This run uses the ASAP7 PDK with modified .lib files. The gates' delay, capacitance and power values were changed, so the results differ from those of the original ASAP7. The other PDK files (.lef, .gds, wire RC) are unchanged.

$ cat src/rtl/mini_src_datapath_if.sv
// Signal bundle between the Mini SRC control unit (master) and the single-bus datapath (slave).
interface mini_src_datapath_if #(
  parameter int unsigned WIDTH = 32
);
  logic             w_IncPC;
  logic             e_R1, e_R2, e_R3, e_R4, e_R5;
  logic             e_MAR, e_PC, e_IR, e_Y, e_HI, e_LO, e_MDR, e_Z;
  logic             s_PC, s_Zlow, s_Zhigh, s_MDR, s_R2, s_R3, s_R4, s_R5;
  logic             w_read;
  logic             e_alu;
  logic [5:0]       opcode;
  logic [WIDTH-1:0] w_Mdatain;

  logic [WIDTH-1:0]   o_bus;
  logic [WIDTH-1:0]   o_PC, o_IR, o_MAR, o_HI, o_LO;
  logic [2*WIDTH-1:0] o_Z;

  modport master (
    output w_IncPC,
    output e_R1, e_R2, e_R3, e_R4, e_R5,
    output e_MAR, e_PC, e_IR, e_Y, e_HI, e_LO, e_MDR, e_Z,
    output s_PC, s_Zlow, s_Zhigh, s_MDR, s_R2, s_R3, s_R4, s_R5,
    output w_read, e_alu, opcode, w_Mdatain,
    input  o_bus, o_PC, o_IR, o_MAR, o_HI, o_LO, o_Z
  );

  modport slave (
    input  w_IncPC,
    input  e_R1, e_R2, e_R3, e_R4, e_R5,
    input  e_MAR, e_PC, e_IR, e_Y, e_HI, e_LO, e_MDR, e_Z,
    input  s_PC, s_Zlow, s_Zhigh, s_MDR, s_R2, s_R3, s_R4, s_R5,
    input  w_read, e_alu, opcode, w_Mdatain,
    output o_bus, o_PC, o_IR, o_MAR, o_HI, o_LO, o_Z
  );
endinterface

$ cat src/rtl/mini_src_datapath.sv
// Mini SRC single-bus datapath: registers, 64-bit Z and ALU sharing one bus.
// Define MINI_SRC_MULDIV_EN to build the signed multiplier/divider (opcodes 5 and 6).
module mini_src_datapath #(
  parameter int unsigned WIDTH = 32
) (
  input logic                w_clock,
  input logic                w_clear,
  mini_src_datapath_if.slave dp
);
  localparam int unsigned      SHW = $clog2(WIDTH);
  localparam logic [WIDTH-1:0] ONE = WIDTH'(1);
  localparam logic [WIDTH-1:0] MIN = {1'b1, {(WIDTH-1){1'b0}}};

  typedef enum logic [4:0] {
    OP_ADD  = 5'd0,
    OP_SUB  = 5'd1,
    OP_AND  = 5'd2,
    OP_OR   = 5'd3,
    OP_NOT  = 5'd4,
    OP_MUL  = 5'd5,
    OP_DIV  = 5'd6,
    OP_ROL  = 5'd7,
    OP_ROR  = 5'd8,
    OP_SHR  = 5'd9,
    OP_SHRA = 5'd10,
    OP_SHL  = 5'd11,
    OP_NEG  = 5'd12
  } alu_op_e;

  logic [WIDTH-1:0]   r1, r2, r3, r4, r5;
  logic [WIDTH-1:0]   pc, ir, mar, mdr, y, hi, lo;
  logic [2*WIDTH-1:0] z;
  logic [WIDTH-1:0]   bus, mdr_in;
  logic [WIDTH-1:0]   alu_lo, alu_hi;
  logic [2*WIDTH-1:0] dbl, rot_l, rot_r;
  logic [SHW-1:0]     sh;
  alu_op_e            op;
  logic               unused;

  // R1 has no bus driver and opcode[5] is not decoded.
  assign unused = ^{dp.opcode[5], r1};

  always_comb begin
    bus = '0;
    if      (dp.s_PC)    bus = pc;
    else if (dp.s_Zhigh) bus = z[2*WIDTH-1:WIDTH];
    else if (dp.s_Zlow)  bus = z[WIDTH-1:0];
    else if (dp.s_MDR)   bus = mdr;
    else if (dp.s_R2)    bus = r2;
    else if (dp.s_R3)    bus = r3;
    else if (dp.s_R4)    bus = r4;
    else if (dp.s_R5)    bus = r5;
  end

  assign mdr_in = dp.w_read ? dp.w_Mdatain : bus;

  // Rotates take the relevant half of Y concatenated with itself.
  assign sh    = bus[SHW-1:0];
  assign dbl   = {y, y};
  assign rot_l = dbl << sh;
  assign rot_r = dbl >> sh;
  assign op    = alu_op_e'(dp.opcode[4:0]);

`ifdef MINI_SRC_MULDIV_EN
  logic [2*WIDTH-1:0] prod;
  logic [WIDTH-1:0]   quo, rem;

  assign prod = {{WIDTH{y[WIDTH-1]}}, y} * {{WIDTH{bus[WIDTH-1]}}, bus};

  always_comb begin
    if (bus == '0) begin
      quo = '1;
      rem = y;
    end else if (y == MIN && bus == '1) begin
      quo = MIN;
      rem = '0;
    end else begin
      quo = $signed(y) / $signed(bus);
      rem = $signed(y) % $signed(bus);
    end
  end
`endif

  always_comb begin
    alu_lo = '0;
    alu_hi = '0;
    if (dp.w_IncPC) begin
      alu_lo = bus + ONE;
    end else if (dp.e_alu) begin
      case (op)
        OP_ADD:  alu_lo = y + bus;
        OP_SUB:  alu_lo = y - bus;
        OP_AND:  alu_lo = y & bus;
        OP_OR:   alu_lo = y | bus;
        OP_NOT:  alu_lo = ~bus;
        OP_NEG:  alu_lo = '0 - bus;
        OP_ROL:  alu_lo = rot_l[2*WIDTH-1:WIDTH];
        OP_ROR:  alu_lo = rot_r[WIDTH-1:0];
        OP_SHR:  alu_lo = y >> sh;
        OP_SHRA: alu_lo = $signed(y) >>> sh;
        OP_SHL:  alu_lo = y << sh;
`ifdef MINI_SRC_MULDIV_EN
        OP_MUL:  {alu_hi, alu_lo} = prod;
        OP_DIV: begin
          alu_lo = quo;
          alu_hi = rem;
        end
`endif
        default: alu_lo = '0;
      endcase
    end
  end

  always_ff @(posedge w_clock or posedge w_clear) begin
    if (w_clear) begin
      r1  <= '0;
      r2  <= '0;
      r3  <= '0;
      r4  <= '0;
      r5  <= '0;
      pc  <= '0;
      ir  <= '0;
      mar <= '0;
      mdr <= '0;
      y   <= '0;
      hi  <= '0;
      lo  <= '0;
      z   <= '0;
    end else begin
      if (dp.e_R1)  r1  <= bus;
      if (dp.e_R2)  r2  <= bus;
      if (dp.e_R3)  r3  <= bus;
      if (dp.e_R4)  r4  <= bus;
      if (dp.e_R5)  r5  <= bus;
      if (dp.e_PC)  pc  <= bus;
      if (dp.e_IR)  ir  <= bus;
      if (dp.e_MAR) mar <= bus;
      if (dp.e_MDR) mdr <= mdr_in;
      if (dp.e_Y)   y   <= bus;
      if (dp.e_HI)  hi  <= bus;
      if (dp.e_LO)  lo  <= bus;
      if (dp.e_Z)   z   <= {alu_hi, alu_lo};
    end
  end

  assign dp.o_bus = bus;
  assign dp.o_PC  = pc;
  assign dp.o_IR  = ir;
  assign dp.o_MAR = mar;
  assign dp.o_HI  = hi;
  assign dp.o_LO  = lo;
  assign dp.o_Z   = z;
endmodule

$ cat src/flat_wrapper.sv
// flat-port wrapper written by rule: the top's interface ports become plain ports
module mini_src_datapath_flat 
#(
  parameter int unsigned WIDTH = 32
)
  (w_clock, w_clear, dp_w_IncPC, dp_e_R1, dp_e_R2, dp_e_R3, dp_e_R4, dp_e_R5, dp_e_MAR, dp_e_PC, dp_e_IR, dp_e_Y, dp_e_HI, dp_e_LO, dp_e_MDR, dp_e_Z, dp_s_PC, dp_s_Zlow, dp_s_Zhigh, dp_s_MDR, dp_s_R2, dp_s_R3, dp_s_R4, dp_s_R5, dp_w_read, dp_e_alu, dp_opcode, dp_w_Mdatain, dp_o_bus, dp_o_PC, dp_o_IR, dp_o_MAR, dp_o_HI, dp_o_LO, dp_o_Z);
  mini_src_datapath_if #(.WIDTH(WIDTH)) dp_i ();
  input logic w_clock;
  input logic w_clear;
  input wire logic [$bits(dp_i.w_IncPC)-1:0] dp_w_IncPC;
  input wire logic [$bits(dp_i.e_R1)-1:0] dp_e_R1;
  input wire logic [$bits(dp_i.e_R2)-1:0] dp_e_R2;
  input wire logic [$bits(dp_i.e_R3)-1:0] dp_e_R3;
  input wire logic [$bits(dp_i.e_R4)-1:0] dp_e_R4;
  input wire logic [$bits(dp_i.e_R5)-1:0] dp_e_R5;
  input wire logic [$bits(dp_i.e_MAR)-1:0] dp_e_MAR;
  input wire logic [$bits(dp_i.e_PC)-1:0] dp_e_PC;
  input wire logic [$bits(dp_i.e_IR)-1:0] dp_e_IR;
  input wire logic [$bits(dp_i.e_Y)-1:0] dp_e_Y;
  input wire logic [$bits(dp_i.e_HI)-1:0] dp_e_HI;
  input wire logic [$bits(dp_i.e_LO)-1:0] dp_e_LO;
  input wire logic [$bits(dp_i.e_MDR)-1:0] dp_e_MDR;
  input wire logic [$bits(dp_i.e_Z)-1:0] dp_e_Z;
  input wire logic [$bits(dp_i.s_PC)-1:0] dp_s_PC;
  input wire logic [$bits(dp_i.s_Zlow)-1:0] dp_s_Zlow;
  input wire logic [$bits(dp_i.s_Zhigh)-1:0] dp_s_Zhigh;
  input wire logic [$bits(dp_i.s_MDR)-1:0] dp_s_MDR;
  input wire logic [$bits(dp_i.s_R2)-1:0] dp_s_R2;
  input wire logic [$bits(dp_i.s_R3)-1:0] dp_s_R3;
  input wire logic [$bits(dp_i.s_R4)-1:0] dp_s_R4;
  input wire logic [$bits(dp_i.s_R5)-1:0] dp_s_R5;
  input wire logic [$bits(dp_i.w_read)-1:0] dp_w_read;
  input wire logic [$bits(dp_i.e_alu)-1:0] dp_e_alu;
  input wire logic [$bits(dp_i.opcode)-1:0] dp_opcode;
  input wire logic [$bits(dp_i.w_Mdatain)-1:0] dp_w_Mdatain;
  output wire logic [$bits(dp_i.o_bus)-1:0] dp_o_bus;
  output wire logic [$bits(dp_i.o_PC)-1:0] dp_o_PC;
  output wire logic [$bits(dp_i.o_IR)-1:0] dp_o_IR;
  output wire logic [$bits(dp_i.o_MAR)-1:0] dp_o_MAR;
  output wire logic [$bits(dp_i.o_HI)-1:0] dp_o_HI;
  output wire logic [$bits(dp_i.o_LO)-1:0] dp_o_LO;
  output wire logic [$bits(dp_i.o_Z)-1:0] dp_o_Z;
  assign dp_i.w_IncPC = dp_w_IncPC;
  assign dp_i.e_R1 = dp_e_R1;
  assign dp_i.e_R2 = dp_e_R2;
  assign dp_i.e_R3 = dp_e_R3;
  assign dp_i.e_R4 = dp_e_R4;
  assign dp_i.e_R5 = dp_e_R5;
  assign dp_i.e_MAR = dp_e_MAR;
  assign dp_i.e_PC = dp_e_PC;
  assign dp_i.e_IR = dp_e_IR;
  assign dp_i.e_Y = dp_e_Y;
  assign dp_i.e_HI = dp_e_HI;
  assign dp_i.e_LO = dp_e_LO;
  assign dp_i.e_MDR = dp_e_MDR;
  assign dp_i.e_Z = dp_e_Z;
  assign dp_i.s_PC = dp_s_PC;
  assign dp_i.s_Zlow = dp_s_Zlow;
  assign dp_i.s_Zhigh = dp_s_Zhigh;
  assign dp_i.s_MDR = dp_s_MDR;
  assign dp_i.s_R2 = dp_s_R2;
  assign dp_i.s_R3 = dp_s_R3;
  assign dp_i.s_R4 = dp_s_R4;
  assign dp_i.s_R5 = dp_s_R5;
  assign dp_i.w_read = dp_w_read;
  assign dp_i.e_alu = dp_e_alu;
  assign dp_i.opcode = dp_opcode;
  assign dp_i.w_Mdatain = dp_w_Mdatain;
  assign dp_o_bus = dp_i.o_bus;
  assign dp_o_PC = dp_i.o_PC;
  assign dp_o_IR = dp_i.o_IR;
  assign dp_o_MAR = dp_i.o_MAR;
  assign dp_o_HI = dp_i.o_HI;
  assign dp_o_LO = dp_i.o_LO;
  assign dp_o_Z = dp_i.o_Z;
  mini_src_datapath #(.WIDTH(WIDTH)) u_core (.w_clock(w_clock), .w_clear(w_clear), .dp(dp_i));
endmodule
$ cat config.mk
export PLATFORM = asap7
export DESIGN_NAME = mini_src_datapath_flat
export DESIGN_NICKNAME = d
export VERILOG_FILES = /design/src/rtl/mini_src_datapath_if.sv /design/src/rtl/mini_src_datapath.sv /design/src/flat_wrapper.sv
export SDC_FILE = /design/constraint.sdc
export NUM_CORES = 2
export LEC_CHECK = 0
export BUFFER_PORTS_ARGS = -buffer_cell BUFx3_ASAP7_75t_R
export CELL_PAD_IN_SITES_DETAIL_PLACEMENT = 1
export CELL_PAD_IN_SITES_GLOBAL_PLACEMENT = 2
export CORE_UTILIZATION = 30
export CORNER = WC
export CTS_CLUSTER_SIZE = 20
export DETAILED_ROUTE_END_ITERATION = 7
export GPL_TIMING_DRIVEN = 0
export PLACE_DENSITY = 0.77
export SYNTH_ARGS = -nofsm -noshare
export SYNTH_HDL_FRONTEND = slang
export SYNTH_SLANG_ARGS = --single-unit
export WC_NLDM_LIB_FILES = /design/modified/asap7sc7p5t_AO_RVT_SS_nldm_211120.lib /design/modified/asap7sc7p5t_INVBUF_RVT_SS_nldm_220122.lib /design/modified/asap7sc7p5t_OA_RVT_SS_nldm_211120.lib /design/modified/asap7sc7p5t_SIMPLE_RVT_SS_nldm_211120.lib /design/modified/asap7sc7p5t_SEQ_RVT_SS_nldm_220123.lib
$ cat constraint.sdc
# times in ps, capacitances in fF
create_clock -name w_clock -period 12650 [get_ports w_clock]
set_input_delay 1265 -clock w_clock [delete_from_list [all_inputs] [get_ports w_clock]]
set_output_delay 1265 -clock w_clock [all_outputs]
set_load 2 [all_outputs]
$ cat asap7_excerpts/config.mk
# From asap7/config.mk (excerpt)
# A value set with ?= is a default, which the design's own settings replace.
export DONT_USE_CELLS          = *x1p*_ASAP7* *xp*_ASAP7*
export DONT_USE_CELLS          += SDF* ICG*
export IO_PLACER_H             ?= M4
export IO_PLACER_V             ?= M5
export PLACE_DENSITY ?= 0.60
export MIN_ROUTING_LAYER       ?= M2
export MIN_CLK_ROUTING_LAYER   ?= M4
export MAX_ROUTING_LAYER       ?= M7
$ cat asap7_excerpts/tech.lef
# From asap7/lef/asap7_tech_1x_201209.lef (excerpt)
LAYER M2
  TYPE ROUTING ;
  DIRECTION HORIZONTAL ;
  WIDTH 0.018 ;
  PITCH 0.045 0.036 ;
END M2
LAYER M3
  TYPE ROUTING ;
  DIRECTION VERTICAL ;
  PITCH 0.036 ;
  WIDTH 0.018 ;
END M3
LAYER M4
  TYPE ROUTING ;
  DIRECTION HORIZONTAL ;
  PITCH 0.048 ;
  WIDTH 0.024 ;
END M4
LAYER M5
  TYPE ROUTING ;
  DIRECTION VERTICAL ;
  PITCH 0.048 ;
  WIDTH 0.024 ;
END M5
LAYER M6
  TYPE ROUTING ;
  DIRECTION HORIZONTAL ;
  PITCH 0.064 ;
  WIDTH 0.032 ;
END M6
LAYER M7
  TYPE ROUTING ;
  DIRECTION VERTICAL ;
  PITCH 0.064 ;
  WIDTH 0.032 ;
  TYPE ROUTING ;
  DIRECTION VERTICAL ;
END M7
# From asap7/lef/asap7sc7p5t_28_R_1x_220121a.lef (excerpt)
SITE asap7sc7p5t
  CLASS CORE ;
  SIZE 0.054 BY 0.270 ;
END asap7sc7p5t
$ cat asap7_excerpts/setRC.tcl
# From asap7/setRC.tcl (excerpt)
# Resistance in kohm and capacitance in fF, per um of wire. Final timing uses extracted values instead.
set_layer_rc -layer M2 -resistance 4.62311E-02 -capacitance 1.84542E-01
set_layer_rc -layer M3 -resistance 3.63251E-02 -capacitance 1.53955E-01
set_layer_rc -layer M4 -resistance 2.03083E-02 -capacitance 1.89434E-01
set_layer_rc -layer M5 -resistance 1.93005E-02 -capacitance 1.71593E-01
set_layer_rc -layer M6 -resistance 1.18619E-02 -capacitance 1.76146E-01
set_layer_rc -layer M7 -resistance 1.25311E-02 -capacitance 1.47030E-01
set_wire_rc -signal -resistance 3.23151E-02 -capacitance 1.73323E-01
set_wire_rc -clock -resistance 5.13971E-02 -capacitance 1.44549E-01
$ cat asap7_excerpts/modified/cells.lib
/* modified .lib: these are not the original PDK's values */
/* An excerpt, not the whole library; the values are the modified ones that the flow read. It holds,
   for a selection of cell families, the type with the most total area after synthesis. Some cells
   of the worst setup path after layout are included. Delay tables are given for some arcs of that
   path, cut to the rows and columns near its slews and loads. Where several tables fit an arc's
   edges, the slowest sets its delay; tables that set no delay on this path are left out. The other
   tables are samples, cut to their first index points. Units and nominal conditions, the same in
   each file, are given once. Everything else is left out. */
/* /design/modified/asap7sc7p5t_AO_RVT_SS_nldm_211120.lib (modified) */
library (asap7sc7p5t_AO_RVT_SS_nldm_211120) {
  delay_model : table_lookup;
  capacitive_load_unit (1,ff);
  leakage_power_unit : "1pW";
  time_unit : "1ps";
  voltage_unit : "1V";
  input_threshold_pct_fall : 50;
  input_threshold_pct_rise : 50;
  nom_voltage : 0.63;
  output_threshold_pct_fall : 50;
  output_threshold_pct_rise : 50;
  slew_lower_threshold_pct_fall : 10;
  slew_lower_threshold_pct_rise : 10;
  slew_upper_threshold_pct_fall : 90;
  slew_upper_threshold_pct_rise : 90;
  lu_table_template (delay_template_7x7_x1) {
    variable_1 : input_net_transition;
    variable_2 : total_output_net_capacitance;
  }
  cell (AO21x1_ASAP7_75t_R) {
    area : 0.08748;
    leakage_power () {
      value : 654.184;
    }
    pin (Y) {
      direction : output;
      function : "(A1 * A2) + (B)";
      max_capacitance : 46.08;
      timing () {
        related_pin : "A2";
        timing_sense : positive_unate;
        timing_type : combinational;
        cell_rise (delay_template_7x7_x1) {
          index_1 ("20, 40, 80, 160");
          index_2 ("1.44, 2.88, 5.76");
          values ( \
            "50.6153, 64.781, 92.0293", \
            "58.8831, 73.0321, 100.453", \
            "70.075, 84.4797, 112.258", \
            "86.2439, 100.727, 128.43" \
          );
        }
      }
    }
    pin (A1) {
      direction : input;
      capacitance : 0.581392;
    }
    pin (A2) {
      direction : input;
      capacitance : 0.596925;
    }
    pin (B) {
      direction : input;
      capacitance : 0.597929;
    }
  }
}
/* /design/modified/asap7sc7p5t_INVBUF_RVT_SS_nldm_220122.lib (modified) */
library (asap7sc7p5t_INVBUF_RVT_SS_nldm_211120) {
  lu_table_template (delay_template_7x7_x1) {
    variable_1 : input_net_transition;
    variable_2 : total_output_net_capacitance;
  }
  cell (BUFx2_ASAP7_75t_R) {
    area : 0.0729;
    leakage_power () {
      value : 716.642;
    }
    pin (Y) {
      direction : output;
      function : "A";
      max_capacitance : 92.16;
    }
    pin (A) {
      direction : input;
      capacitance : 0.63819;
    }
  }
  cell (BUFx3_ASAP7_75t_R) {
    area : 0.08748;
    pin (Y) {
      direction : output;
      function : "A";
      max_capacitance : 92.16;
      timing () {
        related_pin : "A";
        timing_sense : positive_unate;
        timing_type : combinational;
        cell_rise (delay_template_7x7_x1) {
          index_1 ("5, 10, 20, 40, 80");
          index_2 ("1.44, 2.88, 5.76, 11.52");
          values ( \
            "28.9605, 34.019, 42.9852, 59.9323", \
            "31.3356, 36.3726, 45.3561, 62.3111", \
            "36.3718, 41.3753, 50.3463, 67.2955", \
            "45.3571, 50.4183, 59.349, 76.2861", \
            "58.3575, 63.6275, 72.7942, 89.8607" \
          );
        }
      }
    }
    pin (A) {
      direction : input;
      capacitance : 0.740511;
    }
  }
  cell (INVx1_ASAP7_75t_R) {
    area : 0.04374;
    leakage_power () {
      value : 339.436;
    }
    pin (Y) {
      direction : output;
      function : "!A";
      max_capacitance : 46.08;
    }
    pin (A) {
      direction : input;
      capacitance : 0.781334;
    }
  }
  cell (INVx2_ASAP7_75t_R) {
    area : 0.05832;
    pin (Y) {
      direction : output;
      function : "!A";
      max_capacitance : 92.16;
      timing () {
        related_pin : "A";
        timing_sense : negative_unate;
        timing_type : combinational;
        cell_fall (delay_template_7x7_x1) {
          index_1 ("40, 80");
          index_2 ("5.76, 11.52");
          values ( \
            "58.9239, 85.1394", \
            "80.9832, 113.775" \
          );
        }
      }
    }
    pin (A) {
      direction : input;
      capacitance : 1.49764;
    }
  }
}
/* /design/modified/asap7sc7p5t_OA_RVT_SS_nldm_211120.lib (modified) */
library (asap7sc7p5t_OA_RVT_SS_nldm_211120) {
  lu_table_template (delay_template_7x7_x1) {
    variable_1 : input_net_transition;
    variable_2 : total_output_net_capacitance;
  }
  power_lut_template (power_template_7x7_x1) {
    variable_1 : input_transition_time;
    variable_2 : total_output_net_capacitance;
  }
  cell (OA21x2_ASAP7_75t_R) {
    area : 0.10206;
    leakage_power () {
      value : 1048.19;
    }
    pin (Y) {
      direction : output;
      function : "(A1 * B) + (A2 * B)";
      max_capacitance : 92.16;
      internal_power () {
        related_pin : "B";
        when : "(!A1 * A2)";
        rise_power (power_template_7x7_x1) {
          index_1 ("5, 10");
          index_2 ("1.44, 2.88");
          values ( \
            "0.0977343, 0.102028", \
            "0.0963669, 0.100509" \
          );
        }
      }
    }
    pin (A1) {
      direction : input;
      capacitance : 0.589956;
    }
    pin (A2) {
      direction : input;
      capacitance : 0.624363;
    }
    pin (B) {
      direction : input;
      capacitance : 0.611349;
    }
  }
  cell (OAI21x1_ASAP7_75t_R) {
    area : 0.11664;
    pin (Y) {
      direction : output;
      function : "(!A1 * !A2) + (!B)";
      max_capacitance : 46.08;
      timing () {
        related_pin : "B";
        timing_sense : negative_unate;
        timing_type : combinational;
        when : "(!A1 * A2)";
        cell_fall (delay_template_7x7_x1) {
          index_1 ("40, 80, 160");
          index_2 ("2.88, 5.76");
          values ( \
            "61.5567, 85.4188", \
            "81.7422, 110.917", \
            "109.305, 148.813" \
          );
        }
      }
    }
    pin (A1) {
      direction : input;
      capacitance : 1.18248;
    }
    pin (A2) {
      direction : input;
      capacitance : 1.00552;
    }
    pin (B) {
      direction : input;
      capacitance : 1.34269;
    }
  }
}
/* /design/modified/asap7sc7p5t_SIMPLE_RVT_SS_nldm_211120.lib (modified) */
library (asap7sc7p5t_SIMPLE_RVT_SS_nldm_211120) {
  lu_table_template (delay_template_7x7_x1) {
    variable_1 : input_net_transition;
    variable_2 : total_output_net_capacitance;
  }
  power_lut_template (power_template_7x7_x1) {
    variable_1 : input_transition_time;
    variable_2 : total_output_net_capacitance;
  }
  cell (AND2x2_ASAP7_75t_R) {
    area : 0.08748;
    leakage_power () {
      value : 1196.98;
    }
    pin (Y) {
      direction : output;
      function : "(A * B)";
      max_capacitance : 92.16;
    }
    pin (A) {
      direction : input;
      capacitance : 0.54147;
    }
    pin (B) {
      direction : input;
      capacitance : 0.593369;
    }
  }
  cell (AND2x4_ASAP7_75t_R) {
    area : 0.1458;
    pin (Y) {
      direction : output;
      function : "(A * B)";
      max_capacitance : 184.32;
      timing () {
        related_pin : "B";
        timing_sense : positive_unate;
        timing_type : combinational;
        cell_rise (delay_template_7x7_x1) {
          index_1 ("80, 160, 320");
          index_2 ("2.88, 5.76, 11.52");
          values ( \
            "49.0013, 55.0463, 65.6904", \
            "61.7374, 68.037, 78.775", \
            "78.2908, 85.3253, 96.309" \
          );
        }
      }
    }
    pin (A) {
      direction : input;
      capacitance : 1.1529;
    }
    pin (B) {
      direction : input;
      capacitance : 1.107;
    }
  }
  cell (MAJx2_ASAP7_75t_R) {
    area : 0.13122;
    leakage_power () {
      value : 1964.17;
    }
    pin (Y) {
      direction : output;
      function : "(A * B) + (A * C) + (B * C)";
      max_capacitance : 92.16;
      timing () {
        related_pin : "A";
        timing_sense : positive_unate;
        timing_type : combinational;
        cell_rise (delay_template_7x7_x1) {
          index_1 ("5, 10, 20");
          index_2 ("1.44, 2.88, 5.76");
          values ( \
            "48.5163, 57.5272, 73.1316", \
            "50.8502, 59.836, 75.4593", \
            "55.7417, 64.7078, 80.3014" \
          );
        }
      }
    }
    pin (A) {
      direction : input;
      capacitance : 0.533645;
    }
    pin (B) {
      direction : input;
      capacitance : 1.00438;
    }
    pin (C) {
      direction : input;
      capacitance : 0.847316;
    }
  }
  cell (NAND2x1_ASAP7_75t_R) {
    area : 0.08748;
    leakage_power () {
      value : 387.562;
    }
    pin (Y) {
      direction : output;
      function : "(!A) + (!B)";
      max_capacitance : 46.08;
      internal_power () {
        related_pin : "B";
        rise_power (power_template_7x7_x1) {
          index_1 ("5, 10");
          index_2 ("0.72, 1.44, 2.88");
          values ( \
            "0.145544, 0.150096, 0.153408", \
            "0.139566, 0.145267, 0.149215" \
          );
        }
      }
    }
    pin (A) {
      direction : input;
      capacitance : 1.27636;
    }
    pin (B) {
      direction : input;
      capacitance : 1.27573;
    }
  }
  cell (NAND3x1_ASAP7_75t_R) {
    area : 0.16038;
    pin (Y) {
      direction : output;
      function : "(!A) + (!B) + (!C)";
      max_capacitance : 46.08;
      timing () {
        related_pin : "B";
        timing_sense : negative_unate;
        timing_type : combinational;
        cell_rise (delay_template_7x7_x1) {
          index_1 ("80, 160");
          index_2 ("5.76, 11.52");
          values ( \
            "84.8772, 126.003", \
            "115.489, 158.495" \
          );
        }
      }
    }
    pin (A) {
      direction : input;
      capacitance : 1.66331;
    }
    pin (B) {
      direction : input;
      capacitance : 1.61613;
    }
    pin (C) {
      direction : input;
      capacitance : 1.54461;
    }
  }
  cell (NOR2x1_ASAP7_75t_R) {
    area : 0.08748;
    leakage_power () {
      value : 892.67;
    }
    pin (Y) {
      direction : output;
      function : "(!A * !B)";
      max_capacitance : 46.08;
      timing () {
        related_pin : "A";
        timing_sense : negative_unate;
        timing_type : combinational;
        cell_rise (delay_template_7x7_x1) {
          index_1 ("5, 10, 20");
          index_2 ("0.72, 1.44, 2.88");
          values ( \
            "15.897, 21.1981, 31.6846", \
            "17.7576, 23.098, 33.6276", \
            "20.9785, 26.3589, 36.9525" \
          );
        }
      }
    }
    pin (A) {
      direction : input;
      capacitance : 1.10004;
    }
    pin (B) {
      direction : input;
      capacitance : 1.11812;
    }
  }
  cell (OR4x1_ASAP7_75t_R) {
    area : 0.10206;
    leakage_power () {
      value : 557.793;
    }
    pin (Y) {
      direction : output;
      function : "(A) + (B) + (C) + (D)";
      max_capacitance : 46.08;
      timing () {
        related_pin : "A";
        timing_sense : positive_unate;
        timing_type : combinational;
        cell_rise (delay_template_7x7_x1) {
          index_1 ("5, 10, 20");
          index_2 ("0.72, 1.44");
          values ( \
            "25.1332, 31.4954", \
            "27.5764, 33.9398", \
            "32.1862, 38.5628" \
          );
        }
      }
    }
    pin (A) {
      direction : input;
      capacitance : 0.764503;
    }
    pin (B) {
      direction : input;
      capacitance : 0.703634;
    }
    pin (C) {
      direction : input;
      capacitance : 0.698077;
    }
    pin (D) {
      direction : input;
      capacitance : 0.724425;
    }
  }
  cell (TIEHIx1_ASAP7_75t_R) {
    area : 0.04374;
    leakage_power () {
      value : 0.428838;
    }
    pin (H) {
      direction : output;
      function : "1";
    }
  }
  cell (XNOR2x2_ASAP7_75t_R) {
    area : 0.16038;
    leakage_power () {
      value : 1279.18;
    }
    pin (Y) {
      direction : output;
      function : "(A * B) + (!A * !B)";
      max_capacitance : 92.16;
      timing () {
        related_pin : "A";
        timing_sense : positive_unate;
        timing_type : combinational;
        when : "B";
        cell_rise (delay_template_7x7_x1) {
          index_1 ("5, 10");
          index_2 ("1.44, 2.88");
          values ( \
            "34.4817, 40.8453", \
            "35.9127, 42.2786" \
          );
        }
      }
    }
    pin (A) {
      direction : input;
      capacitance : 1.16383;
    }
    pin (B) {
      direction : input;
      capacitance : 1.10784;
    }
  }
}
/* /design/modified/asap7sc7p5t_SEQ_RVT_SS_nldm_220123.lib (modified) */
library (asap7sc7p5t_SEQ_RVT_SS_nldm_220123) {
  lu_table_template (delay_template_7x7) {
    variable_1 : input_net_transition;
    variable_2 : total_output_net_capacitance;
  }
  power_lut_template (passive_power_template_7x1) {
    variable_1 : input_transition_time;
  }
  cell (DFFASRHQNx1_ASAP7_75t_R) {
    area : 0.37908;
    leakage_power () {
      value : 2843.12;
    }
    pin (QN) {
      direction : output;
      function : "IQN";
      max_capacitance : 46.08;
      timing () {
        related_pin : "CLK";
        timing_sense : non_unate;
        timing_type : rising_edge;
        cell_rise (delay_template_7x7) {
          index_1 ("5, 10, 20");
          index_2 ("0.72, 1.44, 2.88");
          values ( \
            "78.4275, 86.8836, 100.905", \
            "80.3432, 88.8145, 102.832", \
            "84.2103, 92.6897, 106.709" \
          );
        }
      }
    }
    pin (CLK) {
      direction : input;
      capacitance : 0.564177;
      internal_power () {
        when : "(!D * !RESETN * !SETN * !QN)";
        rise_power (passive_power_template_7x1) {
          index_1 ("5, 10");
          values ( \
            "0.233495, 0.231766" \
          );
        }
      }
    }
    pin (D) {
      direction : input;
      capacitance : 0.686154;
    }
    pin (RESETN) {
      direction : input;
      capacitance : 0.915233;
    }
    pin (SETN) {
      direction : input;
      capacitance : 1.33433;
    }
    ff (IQN,IQNN) {
      clear : "!SETN";
      clocked_on : "CLK";
      next_state : "!D";
      preset : "!RESETN";
    }
  }
}
The following results are with the modified .lib, not the original.
# Word-level counts from Yosys, hierarchy flattened
# Index checks and enable logic that the tools add are counted.
# totals
regBits,384
in_bits,64
word_cells,47
# classes
n_reduce_logical,1
addsub,4
shift,5
mux,12
bitwise,3
eq_ne,10
# ops
op,count
32-bit two-way mux,11
32-bit case mux with 11 select lines,1
64-bit by 5-bit left shift with 64-bit output,1
64-bit by 5-bit >> shifter with 32-bit output,1
32-bit by 1-bit adder with 32-bit output (second input constant),1
32-bit adder,1
32-bit bitwise AND,1
32-bit NOT,1
32-bit bitwise OR,1
32-bit by 5-bit left shift with 32-bit output,1
32-bit by 5-bit >> shifter with 32-bit output,1
32-bit by 5-bit >>> shifter with 32-bit output,1
1-bit by 32-bit subtractor with 32-bit output (first input constant),1
32-bit subtractor,1
5-bit by 4-bit == test with 1-bit output (second input constant),5
5-bit by 2-bit == test with 1-bit output (second input constant),2
5-bit by 3-bit == test with 1-bit output (second input constant),2
5-bit by 1-bit == test with 1-bit output (second input constant),1
5-bit zero test,1

# Longest topological paths before layout
# depth
ltp_word,12
ltp_mapped,20

# Least setup slack after synthesis
# OpenSTA, ideal clock, no wires.
# synth_path
path_type,input-to-output
start,input dp_s_Zhigh
end,output dp_o_bus[4]
path_buffers,6
path_slack_ps,9323.4
path_stages,11
t_arrival_ps,2061.6
t_required_ps,11385.0
path_cell_list,BUFx3 -> OR2x2 -> AO21x1 -> OA21x2 -> BUFx2 -> AND2x4 -> INVx2 -> BUFx2 -> BUFx2 -> BUFx2 -> BUFx2
# synth_via
elab_chain_len,2
# synth_lines
item,line,text
start: declaration,flat_wrapper.sv:26,input wire logic [$bits(dp_i.s_Zhigh)-1:0] dp_s_Zhigh;
32-bit two-way mux,mini_src_datapath.sv:46,else if (dp.s_Zhigh) bus = z[2*WIDTH-1:WIDTH];
32-bit two-way mux,mini_src_datapath.sv:45,if (dp.s_PC) bus = pc;
end: declaration,flat_wrapper.sv:36,output wire logic [$bits(dp_i.o_bus)-1:0] dp_o_bus;
# No other way between the ends.

# Worst setup path in the final report
# layout_path
start,input dp_s_R3
end,output dp_o_bus[4]
# layout_via
elab_chain_len,6
# layout_lines
item,line,text
start: declaration,flat_wrapper.sv:29,input wire logic [$bits(dp_i.s_R3)-1:0] dp_s_R3;
32-bit two-way mux,mini_src_datapath.sv:50,else if (dp.s_R3) bus = r3;
32-bit two-way mux,mini_src_datapath.sv:49,else if (dp.s_R2) bus = r2;
32-bit two-way mux,mini_src_datapath.sv:48,else if (dp.s_MDR) bus = mdr;
32-bit two-way mux,mini_src_datapath.sv:47,else if (dp.s_Zlow) bus = z[WIDTH-1:0];
32-bit two-way mux,mini_src_datapath.sv:46,
32-bit two-way mux,mini_src_datapath.sv:45,
# No other way between the ends.

# The excerpt's cells in the synthesized netlist
# synth_cell_usage
cell_type,count,area_um2
DFFASRHQNx1,384,145.567
OA21x2,564,57.562
NAND2x1,486,42.515
BUFx2,343,25.005
AO21x1,281,24.582
XNOR2x2,111,17.802
OR4x1,162,16.534
AND2x2,177,15.484
INVx1,317,13.866
OAI21x1,96,11.197
NOR2x1,118,10.323
NAND3x1,21,3.368
MAJx2,25,3.280
BUFx3,33,2.887
INVx2,13,0.758
AND2x4,1,0.146
TIEHIx1,1,0.044
other types (34),1041,127.794
total,4174,518.713

# Worst setup path after layout, arc by arc
# Extracted parasitics: loads include the wires, and delays are computed at the effective capacitance, not at the whole load.
# layout_path_start
path_type,input-to-output
port_arrival_ps,1265.0
# layout_arcs
cell_type,pins,edge_in_out,wire_delay_in_ps,in_slew_ps,fanout,load_fF,cell_delay_ps
BUFx3,A to Y,rise to rise,0.1,0.4,2,2.80,31.4
BUFx3,A to Y,rise to rise,0.5,26.7,10,9.40,62.7
BUFx3,A to Y,rise to rise,3.1,71.9,10,10.70,83.9
AO21x1,A2 to Y,rise to rise,1.3,79.8,1,1.51,70.7
OAI21x1,B to Y,rise to fall,0.1,43.8,3,5.13,81.8
NAND3x1,B to Y,fall to rise,1.7,123.6,8,11.50,141.7
AND2x4,B to Y,rise to rise,1.8,213.4,8,8.44,78.5
INVx2,A to Y,rise to fall,0.4,45.1,6,7.89,70.7
BUFx2,A to Y,fall to fall,2.2,92.0,10,11.60,107.3
BUFx2,A to Y,fall to fall,4.0,94.1,10,10.80,106.1
BUFx2,A to Y,fall to fall,0.7,87.7,10,12.34,109.3
BUFx2,A to Y,fall to fall,0.8,97.7,10,17.35,125.4
BUFx3,A to Y,fall to fall,1.8,137.0,1,2.21,79.8
# layout_capture
t_arrival_ps,2433.3
t_required_ps,11385.0
path_slack_ps,8951.7

The following results are with the modified .lib, not the original.
==> impl_metrics.toml <==
[global_route]
grt_pass1_vias = 41107
overflow = 0
grt_start_max_net_pins = 21
grt_usage_pct = 14.29
grt_pass1_wl_mm = 31.43

[die]
die_h_um = 43.58
dieArea_mm2 = 0.001899
core_area_mm2 = 0.001715
ios = 320
rows = 153
dieWidth_um = 43.58
start_util_pct = 30.24

[synthesis]
synth_top_area_cell = "DFFASRHQNx1"
yosysSeqAreaShare_pct = 28.06
synthFlopType = "DFFASRHQNx1"
synth_top_area_share_pct = 28.06
synth_area_um2 = 518.7
ys_warn_count = 1
synth.most_common_cell = "OA21x2"
syn_inst = 4174
syn_area_per_cell_um2 = 0.1243
synth.distinct_cells = 51
async_flop_share_pct = 100.0
synthTopCellsByArea = "DFFASRHQNx1 (28%), OA21x2 (11%), NAND2x1 (8.2%), BUFx2 (4.8%), AO21x1 (4.7%)"
ys_ff_latch = 384
synth_common_cells = "OA21x2 (564), NAND2x1 (486), DFFASRHQNx1 (384), BUFx2 (343), INVx1 (317)"

[timing]
setup-tns-final_ps = 0
hold_violations = 0
max_slew_margin_pct = 1.483
worstMarginPinSlew_ps = 315.3
clock_skew_ps = 33.71
setup_violations = 0
drv_slew = 0
finalCriticalPeriod_ps = 3698
fin_crit_sh_pct = 29.24
hold_slack_ps = 132.1
rsz0062_at_grt = "no"
maxClockFrequency_mhz = 270.4

[routing]
postRouteAntennaNets = 0
dr.pass1.iters = 6
first_iter_violations = 1258
vias = 49447
vias_per_cell = 9.296
drt-m2-wl_mm = 8.255
wl_mm = 23.74
wl_per_cell_um = 4.463
wl_m4_mm = 3.309
drc = 0
wl_m3_mm = 11.11

[placed_design]
gp_congestion = 0.6967
port_buffers = 268
dp_hpwl_mm = 19.57

[clock_tree]
cts_tree = "done"
cts_setup_buffers = 0
clkSinkCount = 384
holdBufCountCts = 0
clk_latency_ps = 234
clk_pin_slew_ps = 39
ctsResizeCount = 0
cts_buffer_depth = 3
cts_root_buffer = "BUFx8"
numCtsBuffers = 24
cts_htree_levels = 1

[setup_path]
cp.required_ps = 11385
crit_arrival_ps = 2433
crit_path_end_kind = "primary output"
worstSetupStartpointType = "input port"
path_max_fanout = 10
criticalPathCategory = "input port to primary output"

[flow_run]
cap_violations = 0

[status]
outcome = "finished, final reports clean"

[finish]
drive_above_1_share_pct = 39.57
fill_cells = 10324
multi_input_area_um2 = 329.3
regArea_um2 = 145.6
antennaDiodeCount = 0
syn_to_final_growth_pct = 13.29
fin_nets = 4990

[power_and_ir_drop]
ir_drop_uv = 111.5
power.leakage_nw = 2793
power.density_mw_per_mm2 = 228.1

[hold_path]
holdCritPathClass = "flop to flop"
==> logic make-up (layout without fill, tap and decap cells) <==
group                    after synthesis  in the layout  share of synthesized area, %
adder cells (fa/ha/maj)               26             26                        0.6718
flip-flops                           384            384                         28.06
AO/OA/AOI/OAI                       1445           1445                         32.86
other                                  2            416                       0.01686
XOR/XNOR                             118            118                         3.648
buffers and inverters                715           1063                         8.432
AND/OR/NAND/NOR                     1484           1484                         26.31
==> critical path, cell delays in order <==
cell and delay [ps]:
BUFx3 31, BUFx3 63, BUFx3 84, AO21x1 71
OAI21x1 82, NAND3x1 142, AND2x4 79, INVx2 71
BUFx2 107, BUFx2 106, BUFx2 109, BUFx2 125
BUFx3 80
==> flip-flops by register name, summed over array words and instances (netlist names) <==
name and count:
u_core.dp.o_HI 32, u_core.dp.o_IR 32, u_core.dp.o_LO 32, u_core.dp.o_MAR 32, u_core.dp.o_PC 32, u_core.dp.o_Z 32
u_core.mdr 32, u_core.r2 32, u_core.r3 32, u_core.r4 32, u_core.r5 32, u_core.y 32
==> cell usage in the layout, fill, tap and decap left out, types with 99 or more instances in the layout <==
master | synthesis | final
BUFx2 | 343 | 349
OA21x2 | 564 | 564
OA211x2 | 99 | 99
DFFASRHQNx1 | 384 | 384
NOR2x1 | 118 | 118
AO21x1 | 281 | 281
AND3x1 | 148 | 148
AND2x2 | 177 | 177
XNOR2x2 | 111 | 111
BUFx3 | 33 | 309
INVx1 | 317 | 310
TIEHIx1 | 1 | 384
OR3x1 | 177 | 177
NAND2x1 | 486 | 486
OR4x1 | 162 | 162
==> where the power goes <==
group          switching [mW]  internal, mW
clock network          0.0131        0.0101
registers             0.00341        0.0314
logic                  0.0462        0.0271
total                  0.0627        0.0686
==> routing by layer <==
metal | vias to the layer above | part of all wire, % | GRT usage (%)
M7 | - | 0.059 | 0.07553
M6 | 4 | 0.055 | 0.006468
M5 | 14 | 4.3 | 3.563
M4 | 607 | 14 | 5.708
M3 | 4502 | 47 | 28.72
M2 | 28377 | 35 | 31.79
M1 | 15943 | - | -
==> final cells by class <==
cell class	count	share of cell area (%)
Buffer	383	4.930
Clock buffer	29	1.313
Clock inverter	8	0.2134
Inverter	332	2.536
Multi-Input combinational cell	3073	56.04
Sequential cell	384	24.77
Tap cell	383	1.901
Tie cell	416	3.096
Timing Repair Buffer	311	5.198
==> final timing paths <==
| check | from | depth (start not counted) | slack, ps | end |
|---|---|---|---|---|
| max | dp_s_R3 | 13 | 8952 | dp_o_bus[4] |
| min | u_core.mdr[4] | 2 | 132 | u_core.mdr[4] |
| max reg2reg | u_core.r4[1] | 18 | 10765 | u_core.dp.o_Z[18] |
| min reg2reg | u_core.mdr[4] | 2 | 132 | u_core.mdr[4] |
| max in group asynchronous | w_clear | 10 | 10959 | u_core.y[29] |
| min in group asynchronous | w_clear | 2 | 1051 | u_core.dp.o_IR[2] |
==> per-stage QoR <==
step                      setup slack, ps  instance area, µm²  util, %  total power, mW  cells
after floorplan                      6754               536.8        -          0.09240   4588
after global placement               5504               571.4    33.31           0.1110   5239
after detailed placement             8992               578.1    33.70           0.1097   5275
after CTS                            8992               587.0    34.22           0.1325   5312
after global routing                 8958               587.6    34.26           0.1369   5319
final                                8952               587.6    34.26           0.1341   5319
Note: power is estimated with default switching activity, not from simulation.
